**src/rtl/tumble_run_ctrl_pkg.sv**
```systemverilog
// Shared types for the marble-board run controller: state enum, colour codes, count width.
// Pure declarations, no logic.
package tumble_pkg;

   typedef enum logic [2:0] {
      IDLE   = 3'd0,
      TRIG   = 3'd1,
      RUN    = 3'd2,
      SETTLE = 3'd3,
      DONE   = 3'd4
   } run_state_t;

   localparam logic COLOUR_BLUE = 1'b0;
   localparam logic COLOUR_RED  = 1'b1;

   function automatic int count_w(input int max_balls);
      return $clog2(max_balls + 1);
   endfunction

endpackage

```
**src/rtl/tumble_run_ctrl_if.sv**
```systemverilog
// Host/board signal bundle for tumble_run_ctrl; master = harness side, slave = controller side.
// No storage; pulses (go, abort, rel_i) are single-cycle with no handshake.
interface tumble_run_ctrl_if
   import tumble_pkg::*;
#(
   parameter int MAX_BALLS = 16
);
   localparam int CW = count_w(MAX_BALLS);

   logic                 go;
   logic                 abort;
   logic                 trig_o;
   logic                 rel_i;
   logic                 colour_i;
   logic                 stopped_i;
   logic                 busy;
   logic                 done;
   logic                 overflow;
   logic                 timed_out;
   logic                 aborted;
   logic [CW-1:0]        ball_count;
   logic [MAX_BALLS-1:0] trace;

   modport master (
      output go, abort, rel_i, colour_i, stopped_i,
      input  trig_o, busy, done, overflow, timed_out, aborted, ball_count, trace
   );

   modport slave (
      input  go, abort, rel_i, colour_i, stopped_i,
      output trig_o, busy, done, overflow, timed_out, aborted, ball_count, trace
   );

endinterface

```
**src/rtl/tumble_run_ctrl_trace_buf.sv**
```systemverilog
// Release trace: writes colour at index ball_count, saturating count, overflow strobe when full.
// Write takes effect next cycle; no backpressure, a release into a full buffer only strobes ovf_stb.
module tumble_trace_buf
   import tumble_pkg::*;
#(
   parameter int MAX_BALLS = 16,
   localparam int CW = count_w(MAX_BALLS)
) (
   input  logic                 clk,
   input  logic                 rst,
   input  logic                 clr,
   input  logic                 rec,
   input  logic                 colour,
   output logic                 ovf_stb,
   output logic [CW-1:0]        count,
   output logic [MAX_BALLS-1:0] trace
);

   logic [CW-1:0]        count_q, count_d;
   logic [MAX_BALLS-1:0] trace_q, trace_d;
   logic                 full;

   assign full    = (count_q == CW'(MAX_BALLS));
   assign ovf_stb = rec && full;

   always_comb begin
      count_d = count_q;
      trace_d = trace_q;
      if (clr) begin
         count_d = '0;
         trace_d = '0;
      end else if (rec && !full) begin
         // Loop-decoded write keeps the index compare at the count width.
         for (int k = 0; k < MAX_BALLS; k++) begin
            if (count_q == CW'(k)) trace_d[k] = colour;
         end
         count_d = count_q + CW'(1);
      end
   end

   always_ff @(posedge clk) begin
      if (rst) begin
         count_q <= '0;
         trace_q <= '0;
      end else begin
         count_q <= count_d;
         trace_q <= trace_d;
      end
   end

   assign count = count_q;
   assign trace = trace_q;

endmodule

```
**src/rtl/tumble_run_ctrl.sv**
```systemverilog
// Run sequencer: trig_o one cycle after go, traces releases, ends on settle/overflow/abort; no backpressure.
// Optional watchdog under TUMBLE_WDOG_EN (timed_out tied 0 otherwise).
module tumble_run_ctrl
   import tumble_pkg::*;
#(
   parameter int MAX_BALLS     = 16,
   parameter int SETTLE_CYCLES = 4
`ifdef TUMBLE_WDOG_EN
   ,
   parameter int TIMEOUT_CYCLES = 1024
`endif
) (
   input logic              clk,
   input logic              rst,
   tumble_run_ctrl_if.slave bus
);
   localparam int CW = count_w(MAX_BALLS);
   localparam int SW = $clog2(SETTLE_CYCLES + 1);

   run_state_t           state_q, state_d;
   logic [SW-1:0]        settle_q, settle_d;
   logic                 overflow_q, overflow_d;
   logic                 timed_out_q, timed_out_d;
   logic                 aborted_q, aborted_d;
   logic                 trig_q, trig_d;
   logic                 busy_q, busy_d;
   logic                 done_q, done_d;
   logic                 start, in_run, rec, ovf_stb, wdog_exp;
   logic [CW-1:0]        ball_count;
   logic [MAX_BALLS-1:0] trace;

   assign in_run = (state_q == TRIG) || (state_q == RUN) || (state_q == SETTLE);
   assign start  = bus.go && ((state_q == IDLE) || (state_q == DONE));
   assign rec    = in_run && bus.rel_i;

   tumble_trace_buf #(.MAX_BALLS(MAX_BALLS)) u_trace (
      .clk     (clk),
      .rst     (rst),
      .clr     (start),
      .rec     (rec),
      .colour  (bus.colour_i),
      .ovf_stb (ovf_stb),
      .count   (ball_count),
      .trace   (trace)
   );

`ifdef TUMBLE_WDOG_EN
   localparam int WW = $clog2(TIMEOUT_CYCLES + 1);
   logic [WW-1:0] wdog_q, wdog_d;

   // Zero in the TRIG cycle, so expiry lands exactly TIMEOUT_CYCLES after the trigger.
   always_comb begin
      wdog_d = wdog_q;
      if (start)       wdog_d = '0;
      else if (in_run) wdog_d = wdog_q + WW'(1);
   end

   always_ff @(posedge clk) begin
      if (rst) wdog_q <= '0;
      else     wdog_q <= wdog_d;
   end

   assign wdog_exp = (wdog_q == WW'(TIMEOUT_CYCLES - 1));
`else
   assign wdog_exp = 1'b0;
`endif

   always_comb begin
      state_d     = state_q;
      settle_d    = settle_q;
      overflow_d  = overflow_q;
      timed_out_d = timed_out_q;
      aborted_d   = aborted_q;
      case (state_q)
         IDLE, DONE: begin
            if (start) begin
               state_d     = TRIG;
               settle_d    = '0;
               overflow_d  = 1'b0;
               timed_out_d = 1'b0;
               aborted_d   = 1'b0;
            end
         end
         TRIG: state_d = RUN;
         RUN: begin
            if (bus.stopped_i && !bus.rel_i) begin
               state_d  = SETTLE;
               settle_d = SW'(1);
            end
         end
         SETTLE: begin
            // A release always reopens the run, even on the cycle the settle would complete.
            if (bus.rel_i)                             state_d = RUN;
            else if (settle_q == SW'(SETTLE_CYCLES)) state_d = DONE;
            else if (!bus.stopped_i)                   state_d = RUN;
            else                                       settle_d = settle_q + SW'(1);
         end
         default: state_d = IDLE;
      endcase

      if (wdog_exp && ((state_q == RUN) || (state_q == SETTLE))) begin
         state_d     = DONE;
         timed_out_d = 1'b1;
      end
      if (ovf_stb) begin
         state_d     = DONE;
         overflow_d  = 1'b1;
         timed_out_d = 1'b0;
      end
      if (in_run && bus.abort) begin
         state_d     = DONE;
         aborted_d   = 1'b1;
         timed_out_d = 1'b0;
      end

      trig_d = (state_d == TRIG);
      busy_d = (state_d == TRIG) || (state_d == RUN) || (state_d == SETTLE);
      done_d = (state_d == DONE);
   end

   always_ff @(posedge clk) begin
      if (rst) begin
         state_q     <= IDLE;
         settle_q    <= '0;
         overflow_q  <= 1'b0;
         timed_out_q <= 1'b0;
         aborted_q   <= 1'b0;
         trig_q      <= 1'b0;
         busy_q      <= 1'b0;
         done_q      <= 1'b0;
      end else begin
         state_q     <= state_d;
         settle_q    <= settle_d;
         overflow_q  <= overflow_d;
         timed_out_q <= timed_out_d;
         aborted_q   <= aborted_d;
         trig_q      <= trig_d;
         busy_q      <= busy_d;
         done_q      <= done_d;
      end
   end

   assign bus.trig_o     = trig_q;
   assign bus.busy       = busy_q;
   assign bus.done       = done_q;
   assign bus.overflow   = overflow_q;
   assign bus.timed_out  = timed_out_q;
   assign bus.aborted    = aborted_q;
   assign bus.ball_count = ball_count;
   assign bus.trace      = trace;

endmodule

```
**src/flat_wrapper.sv**
```systemverilog
// flat-port wrapper written by rule: the top's interface ports become plain ports
module tumble_run_ctrl_flat import tumble_pkg::*;
#(
   parameter int MAX_BALLS     = 16,
   parameter int SETTLE_CYCLES = 4

)
  (clk, rst, bus_go, bus_abort, bus_rel_i, bus_colour_i, bus_stopped_i, bus_trig_o, bus_busy, bus_done, bus_overflow, bus_timed_out, bus_aborted, bus_ball_count, bus_trace);
  tumble_run_ctrl_if #(.MAX_BALLS(MAX_BALLS)) bus_i ();
  input logic clk;
  input logic rst;
  input wire logic [$bits(bus_i.go)-1:0] bus_go;
  input wire logic [$bits(bus_i.abort)-1:0] bus_abort;
  input wire logic [$bits(bus_i.rel_i)-1:0] bus_rel_i;
  input wire logic [$bits(bus_i.colour_i)-1:0] bus_colour_i;
  input wire logic [$bits(bus_i.stopped_i)-1:0] bus_stopped_i;
  output wire logic [$bits(bus_i.trig_o)-1:0] bus_trig_o;
  output wire logic [$bits(bus_i.busy)-1:0] bus_busy;
  output wire logic [$bits(bus_i.done)-1:0] bus_done;
  output wire logic [$bits(bus_i.overflow)-1:0] bus_overflow;
  output wire logic [$bits(bus_i.timed_out)-1:0] bus_timed_out;
  output wire logic [$bits(bus_i.aborted)-1:0] bus_aborted;
  output wire logic [$bits(bus_i.ball_count)-1:0] bus_ball_count;
  output wire logic [$bits(bus_i.trace)-1:0] bus_trace;
  assign bus_i.go = bus_go;
  assign bus_i.abort = bus_abort;
  assign bus_i.rel_i = bus_rel_i;
  assign bus_i.colour_i = bus_colour_i;
  assign bus_i.stopped_i = bus_stopped_i;
  assign bus_trig_o = bus_i.trig_o;
  assign bus_busy = bus_i.busy;
  assign bus_done = bus_i.done;
  assign bus_overflow = bus_i.overflow;
  assign bus_timed_out = bus_i.timed_out;
  assign bus_aborted = bus_i.aborted;
  assign bus_ball_count = bus_i.ball_count;
  assign bus_trace = bus_i.trace;
  tumble_run_ctrl #(.MAX_BALLS(MAX_BALLS), .SETTLE_CYCLES(SETTLE_CYCLES)) u_core (.clk(clk), .rst(rst), .bus(bus_i));
endmodule
```
**config.mk**
```make
export PLATFORM = asap7
export DESIGN_NAME = tumble_run_ctrl_flat
export DESIGN_NICKNAME = d
export VERILOG_FILES = /design/src/rtl/tumble_run_ctrl_pkg.sv /design/src/rtl/tumble_run_ctrl_if.sv /design/src/rtl/tumble_run_ctrl_trace_buf.sv /design/src/rtl/tumble_run_ctrl.sv /design/src/flat_wrapper.sv
export SDC_FILE = /design/constraint.sdc
export NUM_CORES = 1
export LEC_CHECK = 0
export BUFFER_PORTS_ARGS = -buffer_cell BUFx2_ASAP7_75t_R
export CAP_MARGIN = 40
export CORE_AREA = 1 1 7.6 7.8
export CORNER = BC
export DETAILED_ROUTE_END_ITERATION = 8
export DIE_AREA = 0 0 8.6 8.8
export PLACE_DENSITY = 0.79
export SLEW_MARGIN = 20
export SYNTH_ARGS = -nofsm -noshare
export SYNTH_HDL_FRONTEND = slang
export SYNTH_HIERARCHICAL = 1
export SYNTH_MINIMUM_KEEP_SIZE = 0
export SYNTH_SLANG_ARGS = --single-unit
```
**constraint.sdc**
```tcl
# times in ps, capacitances in fF
create_clock -name clk -period 266 [get_ports clk]
set_input_delay 53.2 -clock clk [delete_from_list [all_inputs] [get_ports clk]]
set_output_delay 53.2 -clock clk [all_outputs]
set_load 0.5 [all_outputs]
```
==> results of run 1 <==
[power breakdown]
group,total [mW],switching [mW],leakage (nW),internal [mW]
clock network,0.126,0.0647,0.582,0.0616
registers,0.181,0.00301,5.10,0.178
logic,0.0295,0.0164,11.1,0.0131
[placed cells by master (no fill, tap or decap)]
cell      Yosys  final
OR2x2         5      5
TIELOx1       1      1
AO21x1        1      1
BUFx12        0      1
OR2x6         1      1
OA211x2      16     16
OR3x2         1      1
AOI21x1       2      2
INVx2         2      2
DFFHQNx1     31     31
OAI21x1      18     18
AND3x2        1      1
OA21x2        3      3
BUFx4f        2      1
AND5x1        1      1
INVx1        33     33
NOR2x1        9      9
OR3x1        14     14
BUFx2         4     37
INVx3         0      1
AND2x4        2      2
OR4x1         3      3
AND3x1       13     13
NAND2x1       9      9
XNOR2x1       1      1
AND2x2        6      6
BUFx3         4      1
XNOR2x2       1      1
AND4x1        3      3
[layout make-up]
class                   count  area (um2)  area share [%]
tie cells                   1      0.0437           0.165
multi-input cells         110        11.2            42.4
repair buffers             33        2.42            9.14
well taps                  48        1.40            5.29
inverters                  35        1.56            5.89
clock buffers               7       0.714            2.70
clock inverters             1      0.0729           0.275
flip-flops and latches     31        9.04            34.1
[worst max-delay path, delay by kind of cell, from the launching register on]
kind / cells / cell delay (ps)
AND/OR/NAND/NOR: 3 / 102
buffers and inverters: 1 / 17
flip-flops: 1 / 51
AO/OA/AOI/OAI: 2 / 35
[sequential cells by signal, indices dropped and copies added, names as in the netlist]
| register | cells |
|---|---|
| u_core/bus.aborted | 1 |
| u_core/bus.busy | 1 |
| u_core/bus.overflow | 1 |
| u_core/bus.trig_o | 1 |
| u_core/settle_q | 3 |
| u_core/state_q | 3 |
| u_core/u_trace/count | 5 |
| u_core/u_trace/trace | 16 |
[metrics by stage]
step	worst slack (ps)	util [%]	hold slack, ps	total power [mW]
floorplan	65.1	-	43.5	0.213
global placement	56.0	60.7	44.7	0.218
detailed placement	51.9	60.7	44.9	0.218
CTS	54.3	62.5	28.3	0.338
global route	46.7	62.5	27.3	0.345
finish	54.2	62.5	29.5	0.337
[worst paths after layout]
kind / endpoint / cells after the start / from / slack, ps
worst max-delay path: u_core/u_trace/trace[11] / 6 / u_core/state_q[1] / 54
worst min-delay path: u_core/settle_q[0] / 2 / rst / 30
worst max register to register: u_core/u_trace/trace[11] / 6 / u_core/state_q[1] / 54
worst min register to register: u_core/u_trace/trace[5] / 2 / u_core/u_trace/trace[5] / 46
[routing by layer]
metal | up-vias | share of wire, %
M7 | - | 0
M6 | 0 | 0
M5 | 0 | 4.8
M4 | 25 | 7.9
M3 | 90 | 46
M2 | 843 | 41
M1 | 671 | -
[cells by family (layout without fill, tap and decap cells)]
| kind of cell | after synthesis | in the layout | synth area share [%] |
|---|---|---|---|
| and+or+nand+nor | 68 | 68 | 27.3 |
| buffers and inverters | 47 | 76 | 11.8 |
| AOI/OAI and AO/OA | 40 | 40 | 19.9 |
| DFF | 31 | 31 | 39.2 |
| xor gates and xnor gates | 2 | 2 | 1.46 |
| other | 1 | 1 | 0.190 |
==> metrics.csv, run 1 <==
stage;metric;value;unit
outcome;run status;finished clean;
timing;final count of pins violating max slew;0;
worst_setup_path;Slowest cell on crit path;DFFHQNx1;
cells_and_area;growth of design area from synthesis to finish;14.9;%
timing;Final Setup Violations;0;
yosys;cell count after synthesis;189;
routing;Iteration-0 DRC Markers;39;
clock_network;htree depth;2;
floorplan;Ports;34;
clock_network;number of clock buffers inserted by TritonCTS;5;
timing;fraction of the cycle the final worst path needs;79.6;%
clock_network;cts hold-fix bufs;0;
floorplan;die height;8.80;um
timing;setup repair after global routing missed its margin;no;
yosys;sequential share of the synthesized area;39.2;%
routing;DRC violations left;0;
floorplan;standard-cell rows;24;
global_routing;maximum number of pins on one net before global-route repair;18;
floorplan;die width;8.60;um
floorplan;Initial Utilization;54.4;%
worst_setup_path;critical path capture point type;flop;
yosys;flop and latch count out of synthesis;31;
routing;1st-pass router iterations;4;
routing;vias;1629;
global_routing;routing usage on M4;2.73;%
yosys;dominant cell type by area after synthesis;DFFHQNx1;
clock_network;clock slew at reported path FFs;23;ps
floorplan;die footprint;75.7;um2
yosys;portion of synthesized cell area occupied by the leading cell type;39.2;%
yosys;leading cell types by total area after synthesis;DFFHQNx1 39%, OAI21x1 9.1%, OA211x2 8.1%, INVx1 6.3%, OR3x1 5.3%;
worst_setup_path;CP Launch Type;flop;
place;Inst Count DP;258;
cells_and_area;share of final-layout standard cells stronger than drive strength 1;36.2;%
worst_setup_path;CP required;296;ps
routing;vias per cell;6.12;
yosys;share of flip-flops with an asynchronous set or reset after synthesis;0;%
timing;worst setup skew after layout;3.26;ps
place;Final Wtd Congestion;0.481;
timing;worst max-slew margin expressed relative to the limit;76.8;%
power_and_ir_drop;worst ir drop on vdd;0.00228;V
timing;setup total negative slack;0;ps
power_and_ir_drop;pwr/cell area;12700;mW/mm2
routing;antenna-violating nets left;0;
clock_network;maximum root-to-sink buffer count;2;
clock_network;CTS tree;done;
routing;average routed wire per standard cell;1.47;um
global_routing;total global routing overflow;0;
global_routing;layer with the highest usage after global routing;M2;
worst_setup_path;Crit Path Category;reg -> reg;
cells_and_area;non-filler instance count after layout;266;
floorplan;core area;42.3;um2
yosys;nets in the synthesized netlist;196;
routing;total wire length after detailed routing;392;um
cells_and_area;final-layout fill cell count;238;
cells_and_area;final instance area;26.5;um2
clock_network;clock tree sinks;31;
global_routing;GRT M2 Usage;14.6;%
place;I/O Buffers;32;
clock_network;Resized Gates After CTS;0;
yosys;prevailing post-synth register cell;DFFHQNx1;
power_and_ir_drop;leakage power;16.8;nW
routing;M3 layer wire length in the routed design;180;um
global_routing;M3 Use GR;11.7;%
global_routing;global-route wire length before repair;638;um
global_routing;GR Util All Layers;6.60;%
cells_and_area;Antenna diodes;0;
timing;number of hold violations in the final report;0;
timing;FMAX;4720;MHz
yosys;most frequent cell after synthesis;INVx1;
clock_network;number of setup buffers added after CTS;0;
cells_and_area;count of nets after finishing;224;
routing;routed length on M2;161;um
worst_setup_path;cell-by-cell trace of the critical path;NAND2x1 -> AND3x1 -> INVx1 -> OR4x1 -> OAI21x1 -> OA211x2;
routing;M4 wire length;31;um
flow_run;max-capacitance violation count;0;
yosys;Synth Area per Inst;0.122;um2
timing;minimum period implied by the final worst setup slack;212;ps
global_routing;number of global-route vias before repair;1446;
timing;Tightest Pin Transition;74.2;ps
yosys;number of warnings reported in the yosys synthesis log;34;
worst_hold_path;class of the tightest hold or removal check;in -> reg;
worst_setup_path;Worst path max stage delay;51;ps
place;Placed Area;25.7;um2
place;DPL Wire Length;296;um
yosys;post-synth cell types;28;
clock_network;worst-skew pair later-pin latency;38;ps
yosys;most common library cells after synthesis;33 x INVx1, 31 x DFFHQNx1, 18 x OAI21x1;
clock_network;library cell used as clock root buffer;BUFx2;
yosys;synthesized cell area;23.0;um2
worst_setup_path;Arrival @ worst endpoint;242;ps
worst_setup_path;largest driver fanout on the critical path;7;
Power figures use the tool's default switching activity.
==> run 2, diff against run 1 <==
--- a/config.mk
+++ b/config.mk
@@ -5,13 +5,14 @@
 export SDC_FILE = /design/constraint.sdc
 export NUM_CORES = 1
 export LEC_CHECK = 0
+export ABC_AREA = 1
 export BUFFER_PORTS_ARGS = -buffer_cell BUFx2_ASAP7_75t_R
 export CAP_MARGIN = 40
-export CORE_AREA = 1 1 7.6 7.8
+export CORE_AREA = 1 1 8.7 8.9
 export CORNER = BC
 export DETAILED_ROUTE_END_ITERATION = 8
-export DIE_AREA = 0 0 8.6 8.8
-export PLACE_DENSITY = 0.79
+export DIE_AREA = 0 0 9.7 9.9
+export PLACE_DENSITY = 0.76
 export SLEW_MARGIN = 20
 export SYNTH_ARGS = -nofsm -noshare
 export SYNTH_HDL_FRONTEND = slang
==> constraint.sdc (replaced) <==
# times in ps, capacitances in fF
create_clock -name clk -period 180 [get_ports clk]
set_input_delay 36 -clock clk [delete_from_list [all_inputs] [get_ports clk]]
set_output_delay 36 -clock clk [all_outputs]
set_load 0.5 [all_outputs]
==> metrics.csv, run 2 <==
stage;metric;value;unit;change
yosys;flop and latch count out of synthesis;31;;unchanged
timing;worst max-slew margin expressed relative to the limit;74.0;%;was 76.8%
worst_hold_path;class of the tightest hold or removal check;in -> reg;;unchanged
power_and_ir_drop;pwr/cell area;18900;mW/mm2;was 12700 mW/mm2
worst_setup_path;Crit Path Category;reg -> reg;;unchanged
place;Placed Area;34.1;um2;was 25.7 um2
yosys;most common library cells after synthesis;33 x INVx1, 31 x DFFHQNx1, 25 x AOI21x1;;was 33 x INVx1, 31 x DFFHQNx1, 18 x OAI21x1
worst_setup_path;CP required;210;ps;was 296 ps
cells_and_area;share of final-layout standard cells stronger than drive strength 1;38.5;%;was 36.2%
cells_and_area;final instance area;35.5;um2;was 26.5 um2
place;dpl ws;-2.53;ps;was 51.9 ps
clock_network;clock slew at reported path FFs;23;ps;about the same
floorplan;die height;9.90;um;was 8.80 um
yosys;most frequent cell after synthesis;INVx1;;unchanged
floorplan;Initial Utilization;50.5;%;was 54.4%
yosys;prevailing post-synth register cell;DFFHQNx1;;unchanged
worst_hold_path;Hold Crit Depth;2;;unchanged
routing;average routed wire per standard cell;1.41;um;was 1.47 um
floorplan;die footprint;96.0;um2;was 75.7 um2
power_and_ir_drop;leakage power;23.0;nW;was 16.8 nW
timing;final count of pins violating max slew;0;;unchanged
yosys;portion of synthesized cell area occupied by the leading cell type;30.9;%;was 39.2%
cells_and_area;most used cells in the layout excluding fill and tap cells;38 x BUFx2, 31 x INVx1, 30 x DFFHQNx1;;was 37 x BUFx2, 33 x INVx1, 31 x DFFHQNx1
timing;fraction of the cycle the final worst path needs;96.9;%;was 79.6%
worst_setup_path;largest driver fanout on the critical path;3;;was 7
outcome;run status;finished clean;;unchanged
global_routing;number of global-route vias before repair;1837;;was 1446
floorplan;standard-cell rows;28;;was 24
clock_network;clock tree sinks;31;;unchanged
clock_network;number of clock buffers inserted by TritonCTS;5;;unchanged
routing;1st-pass router iterations;3;;was 4
cells_and_area;count of nets after finishing;289;;was 224
clock_network;library cell used as clock root buffer;BUFx2;;unchanged
yosys;synthesized cell area;29.3;um2;was 23.0 um2
timing;Final Setup Violations;0;;unchanged
timing;number of hold violations in the final report;0;;unchanged
yosys;share of flip-flops with an asynchronous set or reset after synthesis;0;%;unchanged
global_routing;total global routing overflow;0;;unchanged
yosys;Synth Area per Inst;0.126;um2;was 0.122 um2
place;Final Wtd Congestion;0.526;;was 0.481
routing;routed length on M2;204;um;was 161 um
clock_network;htree depth;2;;unchanged
routing;DRC violations left;0;;unchanged
worst_setup_path;CP Launch Type;flop;;unchanged
floorplan;core area;58.0;um2;was 42.3 um2
yosys;cell count after synthesis;232;;was 189
worst_setup_path;worst reg-to-reg path cell count;11;;was 6
yosys;sequential share of the synthesized area;30.9;%;was 39.2%
timing;post-route setup slack;5.65;ps;was 54.2 ps
routing;Iteration-0 DRC Markers;21;;was 39
global_routing;GR Util All Layers;6.64;%;was 6.60%
routing;vias per cell;5.55;;was 6.12
cells_and_area;max FFs per register;16;;unchanged
yosys;post-synth cell types;24;;was 28
yosys;leading cell types by total area after synthesis;DFFHQNx1 31%, AOI21x1 10%, OAI21x1 9.6%, NAND3x1 9.3%, NOR2x1 7.2%;;was DFFHQNx1 39%, OAI21x1 9.1%, OA211x2 8.1%, INVx1 6.3%, OR3x1 5.3%
global_routing;maximum number of pins on one net before global-route repair;18;;unchanged
clock_network;CTS tree;done;;unchanged
timing;setup repair after global routing missed its margin;yes;;was no
routing;vias;1881;;was 1629
routing;antenna-violating nets left;0;;unchanged
routing;M4 wire length;29;um;was 31 um
floorplan;die width;9.70;um;was 8.60 um
cells_and_area;final-layout fill cell count;340;;was 238
yosys;nets in the synthesized netlist;239;;was 196
place;I/O Buffers;32;;unchanged
yosys;dominant cell type by area after synthesis;DFFHQNx1;;unchanged
place;DPL Wire Length;391;um;was 296 um
flow_run;max-capacitance violation count;0;;unchanged
timing;Tightest Pin Transition;83.1;ps;was 74.2 ps
clock_network;maximum root-to-sink buffer count;2;;unchanged
cells_and_area;leading cell type in the layout, fill and taps excluded;BUFx2;;unchanged
routing;M3 layer wire length in the routed design;227;um;was 180 um
cells_and_area;growth of design area from synthesis to finish;21.4;%;was 14.9%
timing;FMAX;5740;MHz;was 4720 MHz
timing;worst setup skew after layout;3.70;ps;was 3.26 ps
worst_setup_path;Arrival @ worst endpoint;204;ps;was 242 ps
floorplan;Ports;34;;unchanged
clock_network;worst-skew pair later-pin latency;38;ps;about the same
global_routing;global-route wire length before repair;821;um;was 638 um
routing;total wire length after detailed routing;479;um;was 392 um
power_and_ir_drop;worst ir drop on vdd;0.00495;V;was 0.00228 V
cells_and_area;Antenna diodes;0;;unchanged
worst_setup_path;critical path capture point type;flop;;unchanged
timing;minimum period implied by the final worst setup slack;174;ps;was 212 ps
yosys;number of warnings reported in the yosys synthesis log;34;;unchanged
==> run 2: cell count changes after synthesis, sizes merged, moves of 15 or more <==
cell,change
OR3,-15
NAND2,+19
OA211,-16
AOI21,+23
NOR2,+24
NAND3,+17
==> run 2: what timing repair did <==
action                                  CTS  global route
pin swaps                                 0             5
resized for setup                         1             1
hold buffers                              0             0
setup buffers                             2             0
endpoints found under the setup margin    5             7
==> run 2: path summary, 6_finish.rpt <==
kind | startpoint | end | slack (ps)
setup reg to reg | u_core/state_q[0] | u_core/bus.busy | 6
setup / recovery | u_core/state_q[0] | u_core/bus.busy | 6
hold reg to reg | u_core/u_trace/trace[15] | u_core/u_trace/trace[15] | 44
hold / removal | rst | u_core/state_q[2] | 8
==> run 2: final cells by class <==
type / instances / area [um2] / share of cell area [%]
multi-input combinational: 143 / 16.9 / 47.7
sequential: 31 / 9.05 / 25.5
timing repair buffer: 53 / 4.29 / 12.1
inverter: 47 / 2.46 / 6.94
tap: 56 / 1.63 / 4.60
clock buffer: 8 / 1.11 / 3.12
tie: 1 / 0.0437 / 0.123
==> run 2: logic make-up after synthesis <==
group,after synthesis,synth area share (%)
compound gates,54,21.3
other cells,1,0.149
buf+inv,57,12.5
flops,31,30.9
simple gates,89,35.2
==> run 2: metal layers <==
| metal | global-route usage, % | part of all wire, % | vias to the layer above |
|---|---|---|---|
| M1 | - | - | 813 |
| M2 | 14.9 | 43 | 984 |
| M3 | 12.5 | 47 | 63 |
| M4 | 2.52 | 6.1 | 21 |
| M5 | 2.59 | 3.5 | 0 |
| M6 | 0 | 0 | 0 |
| M7 | 0 | 0 | - |
==> run 2: metrics by stage <==
step	cells	utilization [%]	hold slack (ps)	total power, mW	TNS (ps)
6_report	339	61.3	7.55	0.669	0
2_1_floorplan	232	-	30.7	0.398	-178
5_1_grt	339	61.3	5.25	0.687	-0.663
3_5_place_dp	329	58.8	43.7	0.423	-9.44
3_3_place_gp	329	58.8	43.3	0.422	-0.921
4_1_cts	339	61.2	6.70	0.672	0
==> run 2: power by group <==
| part | switching, mW | leakage (nW) | internal (mW) |
|---|---|---|---|
| Clock | 0.0980 | 0.946 | 0.155 |
| Sequential | 0.00948 | 5.14 | 0.271 |
| Combinational | 0.0822 | 16.9 | 0.0536 |
==> run 2: worst max-delay path, cell delays in order, from the launching register on <==
cell and delay [ps]:
DFFHQNx1 47, NAND2x2 10, NAND2x2 11, NOR2x2 13
INVx4 8, NOR2x2 9, AND3x4 21, INVx2 6
OAI21x1 8, NOR2x1 12, NAND2x2 10, NAND2x1 9
==> run 3, diff against run 2 <==
--- a/config.mk
+++ b/config.mk
@@ -6,13 +6,14 @@
 export NUM_CORES = 1
 export LEC_CHECK = 0
 export ABC_AREA = 1
-export BUFFER_PORTS_ARGS = -buffer_cell BUFx2_ASAP7_75t_R
 export CAP_MARGIN = 40
-export CORE_AREA = 1 1 8.7 8.9
+export CORE_AREA = 1 1 7.1 10.3
 export CORNER = BC
+export CTS_CLUSTER_SIZE = 14
 export DETAILED_ROUTE_END_ITERATION = 8
-export DIE_AREA = 0 0 9.7 9.9
-export PLACE_DENSITY = 0.76
+export DIE_AREA = 0 0 8.1 11.3
+export DONT_BUFFER_PORTS = 1
+export PLACE_DENSITY = 0.74
 export SLEW_MARGIN = 20
 export SYNTH_ARGS = -nofsm -noshare
 export SYNTH_HDL_FRONTEND = slang
==> metrics.csv, run 3 (synthesis gave the netlist of run 2 again) <==
stage;metric;value;unit;change
worst_setup_path;Worst path max stage delay;48;ps;was 47 ps
cells_and_area;most used cells in the layout excluding fill and tap cells;31 x INVx1, 31 x DFFHQNx1, 25 x AOI21x1;;was 38 x BUFx2, 31 x INVx1, 30 x DFFHQNx1
power_and_ir_drop;leakage power;21.3;nW;was 23.0 nW
timing;setup total negative slack;0;ps;unchanged
routing;antenna-violating nets left;0;;unchanged
worst_setup_path;cell-by-cell trace of the critical path;NAND2x2 -> NAND2x2 -> NOR2x2 -> INVx4 -> NOR2x2 -> AND3x4 -> INVx2 -> OAI21x1 -> NOR2x1 -> NAND2x2 -> NAND2x1;;unchanged
clock_network;maximum root-to-sink buffer count;2;;unchanged
timing;final count of pins violating max slew;0;;unchanged
timing;worst max-slew margin expressed relative to the limit;86.3;%;was 74.0%
floorplan;Ports;34;;unchanged
routing;routed length on M2;139;um;was 204 um
cells_and_area;share of final-layout standard cells stronger than drive strength 1;30.8;%;was 38.5%
worst_setup_path;Arrival @ worst endpoint;204;ps;about the same
timing;Final Setup Violations;0;;unchanged
global_routing;global-route wire length before repair;781;um;was 821 um
routing;vias per cell;5.45;;was 5.55
clock_network;CTS tree;done;;unchanged
routing;M3 layer wire length in the routed design;269;um;was 227 um
floorplan;die height;11.3;um;was 9.90 um
worst_setup_path;CP most frequent cell;NAND2x2;;unchanged
routing;Iteration-0 DRC Markers;19;;was 21
place;DPL Wire Length;392;um;was 391 um
clock_network;htree depth;2;;unchanged
floorplan;Initial Utilization;52.7;%;was 50.5%
routing;DRC violations left;0;;unchanged
power_and_ir_drop;internal power;0.460;mW;was 0.480 mW
timing;post-route setup slack;6.84;ps;was 5.65 ps
routing;total wire length after detailed routing;465;um;was 479 um
floorplan;standard-cell rows;34;;was 28
routing;average routed wire per standard cell;1.45;um;was 1.41 um
outcome;run status;finished clean;;unchanged
routing;vias;1749;;was 1881
clock_network;worst-skew pair later-pin latency;37;ps;was 38 ps
power_and_ir_drop;net switching power;0.183;mW;was 0.190 mW
routing;1st-pass router iterations;2;;was 3
global_routing;GR Util All Layers;6.85;%;was 6.64%
worst_setup_path;Crit Path Category;reg -> reg;;unchanged
cells_and_area;count of nets after finishing;259;;was 289
timing;minimum period implied by the final worst setup slack;173;ps;was 174 ps
clock_network;clock tree sinks;31;;unchanged
power_and_ir_drop;clock network power share;36.5;%;was 37.8%
floorplan;die width;8.10;um;was 9.70 um
routing;M4 wire length;30;um;was 29 um
clock_network;clock slew at reported path FFs;24;ps;was 23 ps
power_and_ir_drop;worst ir drop on vdd;0.00667;V;was 0.00495 V
timing;Tightest Pin Transition;43.8;ps;was 83.1 ps
power_and_ir_drop;pwr/cell area;19100;mW/mm2;was 18900 mW/mm2
global_routing;total global routing overflow;0;;unchanged
global_routing;number of global-route vias before repair;1728;;was 1837
worst_setup_path;critical path capture point type;flop;;unchanged
global_routing;maximum number of pins on one net before global-route repair;18;;unchanged
cells_and_area;growth of design area from synthesis to finish;15.2;%;was 21.4%
worst_hold_path;class of the tightest hold or removal check;in -> reg;;unchanged
worst_setup_path;largest driver fanout on the critical path;3;;unchanged
timing;worst setup skew after layout;2.70;ps;was 3.70 ps
floorplan;die footprint;91.5;um2;was 96.0 um2
clock_network;number of clock buffers inserted by TritonCTS;5;;unchanged
worst_setup_path;Slowest cell on crit path;DFFHQNx1;;unchanged
place;Placed Area;32.1;um2;was 34.1 um2
power_and_ir_drop;portion of total power attributed to sequential cells;43.2;%;was 41.9%
cells_and_area;max FFs per register;16;;unchanged
timing;number of hold violations in the final report;0;;unchanged
worst_setup_path;CP Launch Type;flop;;unchanged
flow_run;max-capacitance violation count;0;;unchanged
floorplan;core area;55.5;um2;was 58.0 um2
place;I/O Buffers;0;;was 32
place;dpl ws;-2.91;ps;was -2.53 ps
worst_setup_path;CP required;211;ps;was 210 ps
timing;FMAX;5780;MHz;was 5740 MHz
clock_network;library cell used as clock root buffer;BUFx2;;unchanged
timing;fraction of the cycle the final worst path needs;96.2;%;was 96.9%
timing;worst hold margin;3.99;ps;was 7.55 ps
place;Final Wtd Congestion;0.535;;was 0.526
power_and_ir_drop;proportion of total power due to net switching;28.4;%;was 28.3%
power_and_ir_drop;proportion of power drawn by combinational gates;20.3;%;about the same
cells_and_area;final instance area;33.7;um2;was 35.5 um2
cells_and_area;Antenna diodes;0;;unchanged
## run 3: timing repair
action	in CTS	in global routing
setup buffers	2	2
hold endpoints to repair	2	0
gates resized for setup	0	1
hold buffers	1	0
pin swaps	0	2
setup endpoints to repair	4	12
## run 3: area by class of cell
cell class | count | area [um2]
Tap cell | 68 | 1.98
Multi-Input combinational cell | 143 | 16.9
Clock buffer | 8 | 1.04
Sequential cell | 31 | 9.04
Tie cell | 1 | 0.0437
Timing Repair Buffer | 23 | 2.23
Inverter | 47 | 2.46
Fill cell | 300 | 21.8
## run 3: routing by layer
layer  vias up  share of wire, %  global-route usage, %
M7           -                 0                      0
M6           0                 0                      0
M5           0               5.4                   2.62
M4          24               6.5                   2.79
M3          56                58                   16.8
M2         916                30                   10.8
M1         753                 -                      -
## run 3: path summary, 6_finish.rpt
check,startpoint,cells after the start,slack (ps),endpoint
worst max-delay path,u_core/state_q[0],11,7,u_core/bus.busy
worst min-delay path,rst,2,4,u_core/settle_q[2]
worst max register to register,u_core/state_q[0],11,7,u_core/bus.busy
worst min register to register,u_core/u_trace/trace[15],3,45,u_core/u_trace/trace[15]
## run 3: critical path, delay by kind of cell, from the launching register on
| family | cells | cell delay, ps |
|---|---|---|
| AOI/OAI and AO/OA | 1 | 8 |
| buffers and inverters | 2 | 14 |
| DFF | 1 | 48 |
| and+or+nand+nor | 8 | 95 |
## run 3: power groups by stage
stage / Combinational (mW) / Clock (mW) / Sequential [mW]
6_report: 0.130 / 0.235 / 0.278
5_1_grt: 0.136 / 0.243 / 0.279
4_1_cts: 0.127 / 0.238 / 0.278
3_5_place_dp: 0.123 / 0 / 0.289
3_3_place_gp: 0.122 / 0 / 0.289
2_1_floorplan: 0.110 / 0 / 0.288
## run 3: through the flow
stage	power (mW)	cells	util (%)
floorplan	0.398	232	-
global placement	0.411	308	57.9
detailed placement	0.412	308	57.9
CTS	0.643	319	60.3
global route	0.658	321	60.7
finish	0.643	321	60.7
